File: src/rtl/multicycle_control.sv
// Main control FSM for the multicycle RV32 datapath (lw, sw, add/sub/and/or, addi/andi/ori, beq).
// Outputs decode from the state register; pc_write also follows the ALU zero flag in BRANCH.
module multicycle_control #(
    parameter int CNT_W = 32
) (
    input  logic             clk,
    input  logic             reset,
    input  logic [6:0]       opcode,
    input  logic [2:0]       funct3,
    input  logic             funct7_5,
    input  logic             zero,
    output logic             pc_write,
    output logic             IorD,
    output logic             mem_read,
    output logic             mem_write,
    output logic             ir_write,
    output logic             mem_to_reg,
    output logic             reg_write,
    output logic             alu_src_a,
    output logic [1:0]       alu_src_b,
    output logic             pc_source,
    output logic [3:0]       alu_control,
    output logic             halted,
    output logic [3:0]       state,
    output logic [CNT_W-1:0] instr_retired
);

    typedef enum logic [3:0] {
        S_FETCH    = 4'd0,
        S_DECODE   = 4'd1,
        S_MEM_ADDR = 4'd2,
        S_MEM_RD   = 4'd3,
        S_MEM_WB   = 4'd4,
        S_MEM_WR   = 4'd5,
        S_EXEC_R   = 4'd6,
        S_R_WB     = 4'd7,
        S_EXEC_I   = 4'd8,
        S_I_WB     = 4'd9,
        S_BRANCH   = 4'd10,
        S_HALT     = 4'd15
    } state_t;

    localparam logic [6:0] OP_LW  = 7'b0000011;
    localparam logic [6:0] OP_SW  = 7'b0100011;
    localparam logic [6:0] OP_R   = 7'b0110011;
    localparam logic [6:0] OP_I   = 7'b0010011;
    localparam logic [6:0] OP_BEQ = 7'b1100011;

    localparam logic [3:0] ALU_AND = 4'b0000;
    localparam logic [3:0] ALU_OR  = 4'b0001;
    localparam logic [3:0] ALU_ADD = 4'b0010;
    localparam logic [3:0] ALU_SUB = 4'b0110;

    state_t           r_state;
    logic [CNT_W-1:0] r_retired;

    logic       w_r_ok;
    logic [3:0] w_r_alu;
    logic       w_i_ok;
    logic [3:0] w_i_alu;
    logic       w_beq_ok;

    always_comb begin
        w_r_ok  = 1'b1;
        w_r_alu = ALU_ADD;
        case ({funct7_5, funct3})
            4'b0000: w_r_alu = ALU_ADD;
            4'b1000: w_r_alu = ALU_SUB;
            4'b0111: w_r_alu = ALU_AND;
            4'b0110: w_r_alu = ALU_OR;
            default: w_r_ok  = 1'b0;
        endcase

        w_i_ok  = 1'b1;
        w_i_alu = ALU_ADD;
        case (funct3)
            3'b000:  w_i_alu = ALU_ADD;
            3'b111:  w_i_alu = ALU_AND;
            3'b110:  w_i_alu = ALU_OR;
            default: w_i_ok  = 1'b0;
        endcase

        w_beq_ok = (funct3 == 3'b000);
    end

    // Unsupported funct encodings leave for HALT without reaching write-back or retiring.
    always_ff @(posedge clk) begin
        if (reset) begin
            r_state   <= S_FETCH;
            r_retired <= '0;
        end else begin
            case (r_state)
                S_FETCH:  r_state <= S_DECODE;
                S_DECODE: begin
                    case (opcode)
                        OP_LW, OP_SW: r_state <= S_MEM_ADDR;
                        OP_R:         r_state <= S_EXEC_R;
                        OP_I:         r_state <= S_EXEC_I;
                        OP_BEQ:       r_state <= S_BRANCH;
                        default:      r_state <= S_HALT;
                    endcase
                end
                S_MEM_ADDR: r_state <= (opcode == OP_LW) ? S_MEM_RD : S_MEM_WR;
                S_MEM_RD:   r_state <= S_MEM_WB;
                S_EXEC_R:   r_state <= w_r_ok ? S_R_WB : S_HALT;
                S_EXEC_I:   r_state <= w_i_ok ? S_I_WB : S_HALT;
                S_MEM_WB, S_MEM_WR, S_R_WB, S_I_WB: begin
                    r_state   <= S_FETCH;
                    r_retired <= r_retired + CNT_W'(1);
                end
                S_BRANCH: begin
                    if (w_beq_ok) begin
                        r_state   <= S_FETCH;
                        r_retired <= r_retired + CNT_W'(1);
                    end else begin
                        r_state <= S_HALT;
                    end
                end
                default: r_state <= S_HALT;
            endcase
        end
    end

    always_comb begin
        pc_write    = 1'b0;
        IorD        = 1'b0;
        mem_read    = 1'b0;
        mem_write   = 1'b0;
        ir_write    = 1'b0;
        mem_to_reg  = 1'b0;
        reg_write   = 1'b0;
        alu_src_a   = 1'b0;
        alu_src_b   = 2'b00;
        pc_source   = 1'b0;
        alu_control = ALU_ADD;
        halted      = 1'b0;
        case (r_state)
            S_FETCH: begin
                mem_read  = 1'b1;
                ir_write  = 1'b1;
                alu_src_b = 2'b01;
            end
            S_DECODE: begin
                pc_write  = 1'b1;
                pc_source = 1'b1;
                alu_src_b = 2'b10;
            end
            S_MEM_ADDR: begin
                alu_src_a = 1'b1;
                alu_src_b = 2'b10;
            end
            S_MEM_RD: begin
                IorD     = 1'b1;
                mem_read = 1'b1;
            end
            S_MEM_WB: begin
                mem_to_reg = 1'b1;
                reg_write  = 1'b1;
            end
            S_MEM_WR: begin
                IorD      = 1'b1;
                mem_write = 1'b1;
            end
            S_EXEC_R: begin
                alu_src_a   = 1'b1;
                alu_control = w_r_alu;
            end
            S_EXEC_I: begin
                alu_src_a   = 1'b1;
                alu_src_b   = 2'b10;
                alu_control = w_i_alu;
            end
            S_R_WB, S_I_WB: reg_write = 1'b1;
            S_BRANCH: begin
                alu_src_a   = 1'b1;
                alu_control = ALU_SUB;
                pc_source   = 1'b1;
                pc_write    = zero & w_beq_ok;
            end
            S_HALT:  halted = 1'b1;
            default: ;
        endcase

        if (reset) begin
            pc_write  = 1'b0;
            mem_read  = 1'b0;
            mem_write = 1'b0;
            ir_write  = 1'b0;
            reg_write = 1'b0;
        end
    end

    assign state         = r_state;
    assign instr_retired = r_retired;

endmodule

File: config.mk
export PLATFORM = ihp-sg13g2
export DESIGN_NAME = multicycle_control
export DESIGN_NICKNAME = d
export VERILOG_FILES = /design/src/rtl/multicycle_control.sv
export SDC_FILE = /design/constraint.sdc
export NUM_CORES = 1
export LEC_CHECK = 0
export BUFFER_PORTS_ARGS = -buffer_cell sg13g2_buf_2
export CAP_MARGIN = 0
export CORE_UTILIZATION = 55
export CTS_CLUSTER_DIAMETER = 50
export DETAILED_ROUTE_END_ITERATION = 16
export PLACE_DENSITY = 0.82
export SLEW_MARGIN = 25
export SYNTH_ARGS = -nofsm -noshare
export SYNTH_HDL_FRONTEND = slang
export SYNTH_SLANG_ARGS = --single-unit
File: constraint.sdc
create_clock -name clk -period 3.4 [get_ports clk]
set_clock_uncertainty 0.05 [all_clocks]
set_input_delay 0.51 -clock clk [delete_from_list [all_inputs] [get_ports clk]]
set_output_delay 0.51 -clock clk [all_outputs]
set_load 0.02 [all_outputs]
==> results_dict.tcl, run 1 <==
set metrics [dict create \
    maxSlewViolCount 0 \
    drt-vias-per-instance 5.81 \
    cts_max_path_buffers 2 \
    ys_types 36 \
    placementRows 23 \
    cap_viol_max_count 0 \
    crit_family "simple AND/OR/NAND/NOR gates" \
    die_h_um 125 \
    clock_tree.root_cell "buf_4" \
    final_count_of_negative_setup_slack_endpoints 0 \
    crit_fanout 8 \
    initial_antenna_violation_count 0 \
    critPathMaxStageDelay_ns 0.25 \
    fanout_violations 0 \
    grt_start_max_net_pins 9 \
    global_route.usage.total_pct 8.15 \
    setup.reg_to_reg.worst_slack_ns 1.62 \
    grt_use_metal4_pct 0 \
    finalHoldViolCount 0 \
    dr_total_vias 2371 \
    synthesis.area_per_instance_um2 14.9 \
    start_kind "register" \
    remaining_routing_drc_violations 0 \
    setup_fix_buffers_added_after_clock_tree_synthesis 0 \
    drt-pass1-iter-count 4 \
    groute.layer.metal2.usage_pct 22.4 \
    worst_hold_path_type "reg2reg" \
    top_usage_layer "Metal2" \
    final_cell_mix "buf_2, dfrbpq_1, tiehi" \
    totalNegativeSetupSlack_ns 0 \
    synthesis_to_finish_area_growth_pct 20.4 \
    htreeDepth 3 \
    vdd_ir_drop_max_mv 2.91 \
    cellPowerDensity_mw_per_mm2 227 \
    relSlewSlack_pct 85.3 \
    grt-ovfl-total 0 \
    critical_path.endpoint_type "primary output" \
    critical_path.n_buffers_inverters 2 \
    ys_warn_count 1 \
    achievable-frequency_mhz 533 \
    post_synthesis_instance_total 297 \
    first_pass_grt_wire_length_um 14200 \
    fin_util_pct 68.6 \
    final_total_power_mw 1.21 \
    place_hpwl_um 7140 \
    period_share_pct 55.2 \
    routabilityCongestion 0.487 \
    unrepaired_setup_endpoints_after_global_routing "no" \
    endpoint "alu_control[0]" \
    timing.final.crit_period_ns 1.88 \
    power.leakage_nw 172 \
    first_global_vias 2322 \
    drtAntennaViolNets 0 \
    cts_resized 0 \
    worstSkewPairLatency_ns 0.22 \
    io-pin-count 66 \
    criticalPathCategory "reg2out" \
    path_clk_slew_ns 0.04 \
    portion_of_the_post_synthesis_area_used_by_sequential_elements_pct 39.9 \
    cts_tree "done" \
    cts_hold_repair.buffers 0 \
    mostFrequentLayoutCell "buf_2" \
    worst-path-stages 6 \
    postSynthRegisterBits 36 \
    antenna-diode-count 0 \
    critical_path_required_ns 2.84 \
    worstPathCellList "buf_1 > nand2b_1 > o21ai_1 > nand4_1 > nor2_1 > buf_2" \
    arrival_ns 1.32 \
    drive_above_1_share_pct 20.3 \
    coreArea_mm2 0.00776 \
    drt_iter0_drc 153 \
    r2r_end "instr_retired[26]" \
    worst-slew-pin-transition_ns 0.369 \
    grtUsagemetal3_pct 11.6 \
    tapcell.inserted 0 \
    initial_utilization_pct 57.0 \
    layout.nets 420 \
    detail_route.wirelength_um 8970 \
    die_width_um 125 \
    floorplan.die_area_mm2 0.0155 \
    cts_inserted_buffers 9 \
    rr_startpoint "state[3]" \
    portBuffers 64 \
    synth.cell_area_mm2 0.00442 \
    drt-wirelength-per-cell_um 22.0 \
    clock_sinks 36 \
    crit_path_start "state[3]" \
    run_status "complete, no violations" \
    worst-r2r-cell-count 9 \
    cp_slowest_cell "dfrbpq_1" \
]
[cells in the mapped netlist, drive strengths merged]
cell type	number	area [µm²]
nand3	12	109
or3	15	191
nor4	15	185
inv	8	43.5
buf	23	245
nand2b	8	78.0
a21o	2	25.4
a22oi	2	21.7
xor2	1	14.5
xnor2	13	189
nor3	11	122
nand4	12	131
and3	1	12.7
o21ai	24	218
nor2	31	225
nand3b	3	38.1
or4	3	43.5
dfrbpq	36	1760
and4	7	102
or2	4	36.3
a221oi	1	14.5
tielo	1	7.26
nor2b	8	79.8
tiehi	1	7.26
nand2	18	131
and2	5	45.4
a21oi	27	256
mux2	5	90.7
[power by group]
group	total (mW)	switching (mW)	internal, mW
registers	0.628	0.0225	0.606
clock network	0.197	0.0966	0.100
logic	0.385	0.239	0.145
total	1.21	0.358	0.851
[worst min-delay path by stage]
stage / start / to / cells past startpoint
3_3_place_gp: instr_retired[30] / instr_retired[30] / 2
3_5_place_dp: instr_retired[29] / instr_retired[29] / 2
2_1_floorplan: instr_retired[26] / instr_retired[26] / 2
5_1_grt: instr_retired[29] / instr_retired[29] / 2
6_report: instr_retired[29] / instr_retired[29] / 2
4_1_cts: instr_retired[29] / instr_retired[29] / 2
[per-stage QoR]
step	setup WS (ns)	std cells	area (µm²)	hold WS (ns)
2_1_floorplan	1.68	332	4680	0.310
3_3_place_gp	1.53	395	5170	0.264
3_5_place_dp	1.44	395	5170	0.285
4_1_cts	1.51	408	5330	0.298
5_1_grt	1.36	408	5330	0.322
6_report	1.52	408	5330	0.294
[layer usage]
layer,routed length [µm],part of all wire [%]
Metal5,0,0
Metal4,219,2.4
Metal3,3610,40
Metal2,5140,57
[cells by family after synthesis]
family,after synthesis,synth area share [%]
other cells,2,0.328
simple gates,153,34.5
compound gates,56,12.1
buf+inv,31,6.52
xor+xnor,14,4.59
flops,36,39.9
mux,5,2.05
[layout make-up]
type	instances	area [µm²]
clock buffers	9	131
clock inverters	4	21.8
fillers	411	2440
inverters	8	43.5
multi-input cells	228	2360
flip-flops and latches	36	1760
tie cells	37	269
repair buffers	86	740
[flip-flops by register name, summed over array words and instances (netlist names)]
signal and flops:
state 4, instr_retired 32
[worst register-to-register path: cells and delay by family (launching register included)]
family,cells,stage delay [ns]
buf+inv,4,0.65
flops,1,0.25
simple gates,4,0.64
compound gates,1,0.07
Power figures use the tool's default switching activity.
==> run 2, diff against run 1 <==
==> constraint.sdc (replaced) <==
create_clock -name clk -period 1.8 [get_ports clk]
set_clock_uncertainty 0.05 [all_clocks]
set_input_delay 0.27 -clock clk [delete_from_list [all_inputs] [get_ports clk]]
set_output_delay 0.27 -clock clk [all_outputs]
set_load 0.02 [all_outputs]
==> run 2 against run 1 <==
Worst setup slack got worse by 1.3 ns. Clock power rose by 96%. Critical path type unchanged. Sequential power rose by 88%. Largest cell class unchanged. Sequential cell count did not move.
==> results_dict.tcl, run 2 (same netlist as run 1, synthesis figures left out) <==
set metrics [dict create \
    die_h_um 125 \
    htreeDepth 3 \
    crit_path_start "state[1]" \
    critPathMaxStageDelay_ns 0.27 \
    min_from "state[2]" \
    setup_fix_buffers_added_after_clock_tree_synthesis 0 \
    cts_max_path_buffers 2 \
    cap_viol_max_count 0 \
    crit_fanout 8 \
    drt_iter0_drc 146 \
    placed_cell_area_mm2 0.00517 \
    criticalPathCategory "reg2out" \
    finalInstanceArea_mm2 0.00533 \
    cts_tree "done" \
    cts_inserted_buffers 9 \
    vdd_ir_drop_max_mv 4.83 \
    antenna-diode-count 0 \
    layout.nets 420 \
    drt-vias-per-instance 5.82 \
    totalNegativeSetupSlack_ns 0 \
    period_share_pct 89.4 \
    critical_path.endpoint_type "primary output" \
    placementRows 23 \
    achievable-frequency_mhz 622 \
    start_kind "register" \
    cts_resized 0 \
    run_status "complete, no violations" \
    power.leakage_nw 171 \
    drtAntennaViolNets 0 \
    final_count_of_negative_setup_slack_endpoints 0 \
    initial_utilization_pct 57.0 \
    fillerInstances 411 \
    die_width_um 125 \
    relSlewSlack_pct 84.2 \
    synthesis_to_finish_area_growth_pct 20.4 \
    final_cell_mix "buf_2, dfrbpq_1, tiehi" \
    path_clk_slew_ns 0.05 \
    detail_route.wirelength_um 9140 \
    grt-ovfl-total 0 \
    routabilityCongestion 0.482 \
    io-pin-count 66 \
    worstPathCellList "buf_1 > nor2b_1 > nand4_1 > o21ai_1 > and2_1 > buf_2" \
    critical_path_required_ns 1.48 \
    unrepaired_setup_endpoints_after_global_routing "no" \
    remaining_routing_drc_violations 0 \
    finalHoldViolCount 0 \
    mostFrequentLayoutCell "buf_2" \
    rr_startpoint "state[2]" \
    first_global_vias 2381 \
    arrival_ns 1.29 \
    tapcell.inserted 0 \
    worst_hold_path_type "reg2reg" \
    final_total_power_mw 2.31 \
    fanout_violations 0 \
    first_pass_grt_wire_length_um 14700 \
    drt-wirelength-per-cell_um 22.4 \
    clock_sinks 36 \
    coreArea_mm2 0.00776 \
    drt-pass1-iter-count 4 \
    cellPowerDensity_mw_per_mm2 434 \
    floorplan.die_area_mm2 0.0155 \
    cp_slowest_cell "nor2b_1" \
    drive_above_1_share_pct 20.3 \
    worst-slew-pin-transition_ns 0.397 \
    place_hpwl_um 7300 \
    initial_antenna_violation_count 0 \
    timing.final.crit_period_ns 1.61 \
    cts_hold_repair.buffers 0 \
    worstSkewPairLatency_ns 0.23 \
    dr_total_vias 2373 \
    largest_reg_flops 32 \
    grt_start_max_net_pins 9 \
    maxSlewViolCount 0 \
    portBuffers 64 \
    global_route.usage.total_pct 8.31 \
    clock_tree.root_cell "buf_4" \
]
## run 2: cell counts in the layout (fill, tap and decap cells not counted)
No cell type changed its count.
## run 2: worst max-delay path, delay by kind of cell (launching register included)
kind / cells / cell delay [ns]
AOI/OAI and AO/OA: 1 / 0.06
buffers and inverters: 2 / 0.26
DFF: 1 / 0.21
and+or+nand+nor: 3 / 0.53
## run 2: area by class of cell
| cell class | count | area (µm²) | share of cell area [%] |
|---|---|---|---|
| multi-input cells | 228 | 2360 | 44.3 |
| clock inverters | 4 | 21.8 | 0.409 |
| inverters | 8 | 43.5 | 0.818 |
| tie cells | 37 | 269 | 5.04 |
| clock buffers | 9 | 131 | 2.45 |
| repair buffers | 86 | 740 | 13.9 |
| flip-flops and latches | 36 | 1760 | 33.1 |
## run 2: path summary, 6_finish.rpt
kind,to,cells past startpoint,slack (ns)
setup / recovery,pc_write,6,0.19
hold reg to reg,state[3],2,0.28
hold / removal,state[3],2,0.28
setup reg to reg,instr_retired[28],7,0.25
## run 2: through the flow
stage               hold WS, ns  util [%]  setup slack (ns)  instances
floorplan                 0.310         -             0.370        332
finish                    0.285      68.6             0.191        408
detailed placement        0.263      66.6             0.245        395
global route              0.296      68.6            0.0439        408
global placement          0.256      66.6             0.296        395
CTS                       0.276      68.6             0.178        408
## run 2: metal layers
metal	GRT usage, %	wire length [µm]	share of wire (%)	vias up
Metal3	11.7	3750	41	37
Metal5	0	0	0	-
Metal1	-	-	-	1271
Metal4	0	141	1.5	0
Metal2	23.0	5250	57	1065
## run 2: power by group
group          total (mW)  switching [mW]  internal, mW
clock network       0.387           0.197         0.190
logic               0.740           0.463         0.277
registers            1.18          0.0410          1.14
==> run 3, diff against run 2 <==
--- a/config.mk
+++ b/config.mk
@@ -10,7 +10,7 @@
 export CORE_UTILIZATION = 55
 export CTS_CLUSTER_DIAMETER = 50
 export DETAILED_ROUTE_END_ITERATION = 16
-export PLACE_DENSITY = 0.82
+export PLACE_DENSITY_LB_ADDON = 0.25
 export SLEW_MARGIN = 25
 export SYNTH_ARGS = -nofsm -noshare
 export SYNTH_HDL_FRONTEND = slang
==> run 3 against run 2 <==
Worst setup slack improved by 0.0017 ns. Cell count up 0.74%. Largest cell class unchanged. Utilization increased by 0.28 points.
==> results_dict.tcl, run 3 (same netlist as run 1, synthesis figures left out) <==
set metrics [dict create \
    drive_above_1_share_pct 20.2 \
    finalHoldViolCount 0 \
    synthesis_to_finish_area_growth_pct 20.9 \
    place_hpwl_um 7160 \
    largest_reg_flops 32 \
    place_worst_setup_slack_ns 0.271 \
    cap_viol_max_count 0 \
    path_common_cell "buf_1" \
    arrival_ns 1.29 \
    start_kind "register" \
    fanout_violations 0 \
    multi_input_comb_area_mm2 0.00236 \
    dr_total_vias 2364 \
    totalNegativeSetupSlack_ns 0 \
    cts_inserted_buffers 9 \
    drt_iter0_drc 161 \
    cts_tree "done" \
    cellInternalPower_mw 1.61 \
    setup_fix_buffers_added_after_clock_tree_synthesis 0 \
    first_pass_grt_wire_length_um 14900 \
    worst-slew-pin-transition_ns 0.405 \
    power_switching_share_pct 29.9 \
    htreeDepth 3 \
    portBuffers 64 \
    timing.hold.worst_endpoint "instr_retired[29]" \
    run_status "complete, no violations" \
    tapcell.inserted 0 \
    drt-pass1-iter-count 4 \
    worst_hold_path_type "reg2reg" \
    timing.final.crit_period_ns 1.61 \
    hold_path_depth 2 \
    clock_sinks 36 \
    p_clk_share_pct 16.6 \
    vdd_ir_drop_max_mv 3.93 \
    initial_utilization_pct 57.0 \
    register_area_mm2 0.00176 \
    initial_antenna_violation_count 0 \
    cp_slowest_cell "dfrbpq_1" \
    placementRows 23 \
    final_cell_mix "buf_2, dfrbpq_1, tiehi" \
    layout.nets 423 \
    cts_resized 0 \
    timing.final.ws_setup_ns 0.193 \
    critPathMaxStageDelay_ns 0.20 \
    critical_path.endpoint_type "primary output" \
    metal3_routed_wl_um 3680 \
    relSlewSlack_pct 83.9 \
    period_share_pct 89.3 \
    floorplan.die_area_mm2 0.0155 \
    achievable-frequency_mhz 622 \
    unrepaired_setup_endpoints_after_global_routing "no" \
    path_clk_slew_ns 0.04 \
    power.leakage_nw 168 \
    drt-wirelength-per-cell_um 21.8 \
    clock_tree.root_cell "buf_4" \
    final_count_of_negative_setup_slack_endpoints 0 \
    remaining_routing_drc_violations 0 \
    r2r_end "instr_retired[14]" \
    die_h_um 125 \
    criticalPathCategory "reg2out" \
    cellPowerDensity_mw_per_mm2 431 \
    grt-ovfl-total 0 \
    power_frac_seq_pct 51.5 \
    maxSlewViolCount 0 \
    antenna-diode-count 0 \
    global_route.usage.total_pct 8.34 \
    crit_fanout 8 \
    detail_route.wirelength_um 8970 \
    worstSkewPairLatency_ns 0.22 \
    cts_hold_repair.buffers 0 \
    final_total_power_mw 2.30 \
    mostFrequentLayoutCell "buf_2" \
    worst-r2r-cell-count 6 \
    worstPathCellList "buf_1 > buf_1 > nand3b_1 > o21ai_1 > nand4_1 > nor2_1 > buf_2" \
    die_width_um 125 \
    dr_wl_metal4_um 159 \
    io-pin-count 66 \
    min_from "instr_retired[29]" \
    critical_path_required_ns 1.48 \
    combinational_power_share_pct 32.0 \
    cts_max_path_buffers 2 \
    rr_startpoint "state[2]" \
    grt_start_max_net_pins 9 \
    first_global_vias 2398 \
    metal2Wirelength_um 5140 \
    total_switching_power_mw 0.690 \
    drt-vias-per-instance 5.75 \
    fillerInstances 413 \
    routabilityCongestion 0.497 \
    coreArea_mm2 0.00776 \
    drtAntennaViolNets 0 \
    setup.reg_to_reg.worst_slack_ns 0.25 \
]
## run 3: cell count changes in the layout (fill, tap and decap cells not counted)
cell	delta
buf_1	+3
## run 3: power by group through the flow
stage	clock [mW]	sequential [mW]	combinational, mW
6_report	0.381	1.19	0.737
5_1_grt	0.427	1.19	0.816
4_1_cts	0.389	1.19	0.733
3_5_place_dp	0	1.20	0.729
3_3_place_gp	0	1.20	0.724
2_1_floorplan	0	1.21	0.513
## run 3: how the worst max path moves through the flow
stage	startpoint	depth (start not counted)	to
after floorplan	state[3]	5	alu_control[0]
after detailed placement	state[2]	6	instr_retired[15]
after global routing	state[1]	7	alu_control[0]
after CTS	state[1]	7	alu_control[0]
final	state[1]	7	alu_control[0]
after global placement	state[2]	6	instr_retired[14]
## run 3: metal layers
metal / part of all wire [%] / track usage, % / vias up
Metal4: 1.8 / 0 / 0
Metal5: 0 / 0 / -
Metal1: - / - / 1275
Metal3: 41 / 12.5 / 39
Metal2: 57 / 22.1 / 1050
## run 3: worst max-delay path: cells and delay by family, from the launching register on
family          cells  cell delay [ns]
buf+inv             3             0.47
simple gates        3             0.35
compound gates      1             0.05
flops               1             0.20
## run 3: cell type report
cell class | instances | share of cell area [%]
multi-input cells | 228 | 44.1
flip-flops and latches | 36 | 33.0
repair buffers | 89 | 14.3
tie cells | 37 | 5.02
clock buffers | 9 | 2.44
inverters | 8 | 0.814
clock inverters | 4 | 0.407
## run 3: metrics by stage
| stage | utilization (%) | hold WS (ns) | instances | area, µm² |
|---|---|---|---|---|
| finish | 68.9 | 0.286 | 411 | 5350 |
| global route | 68.9 | 0.296 | 411 | 5350 |
| CTS | 68.9 | 0.288 | 411 | 5350 |
| detailed placement | 66.9 | 0.280 | 398 | 5190 |
| global placement | 66.9 | 0.267 | 398 | 5190 |
| floorplan | - | 0.310 | 332 | 4680 |
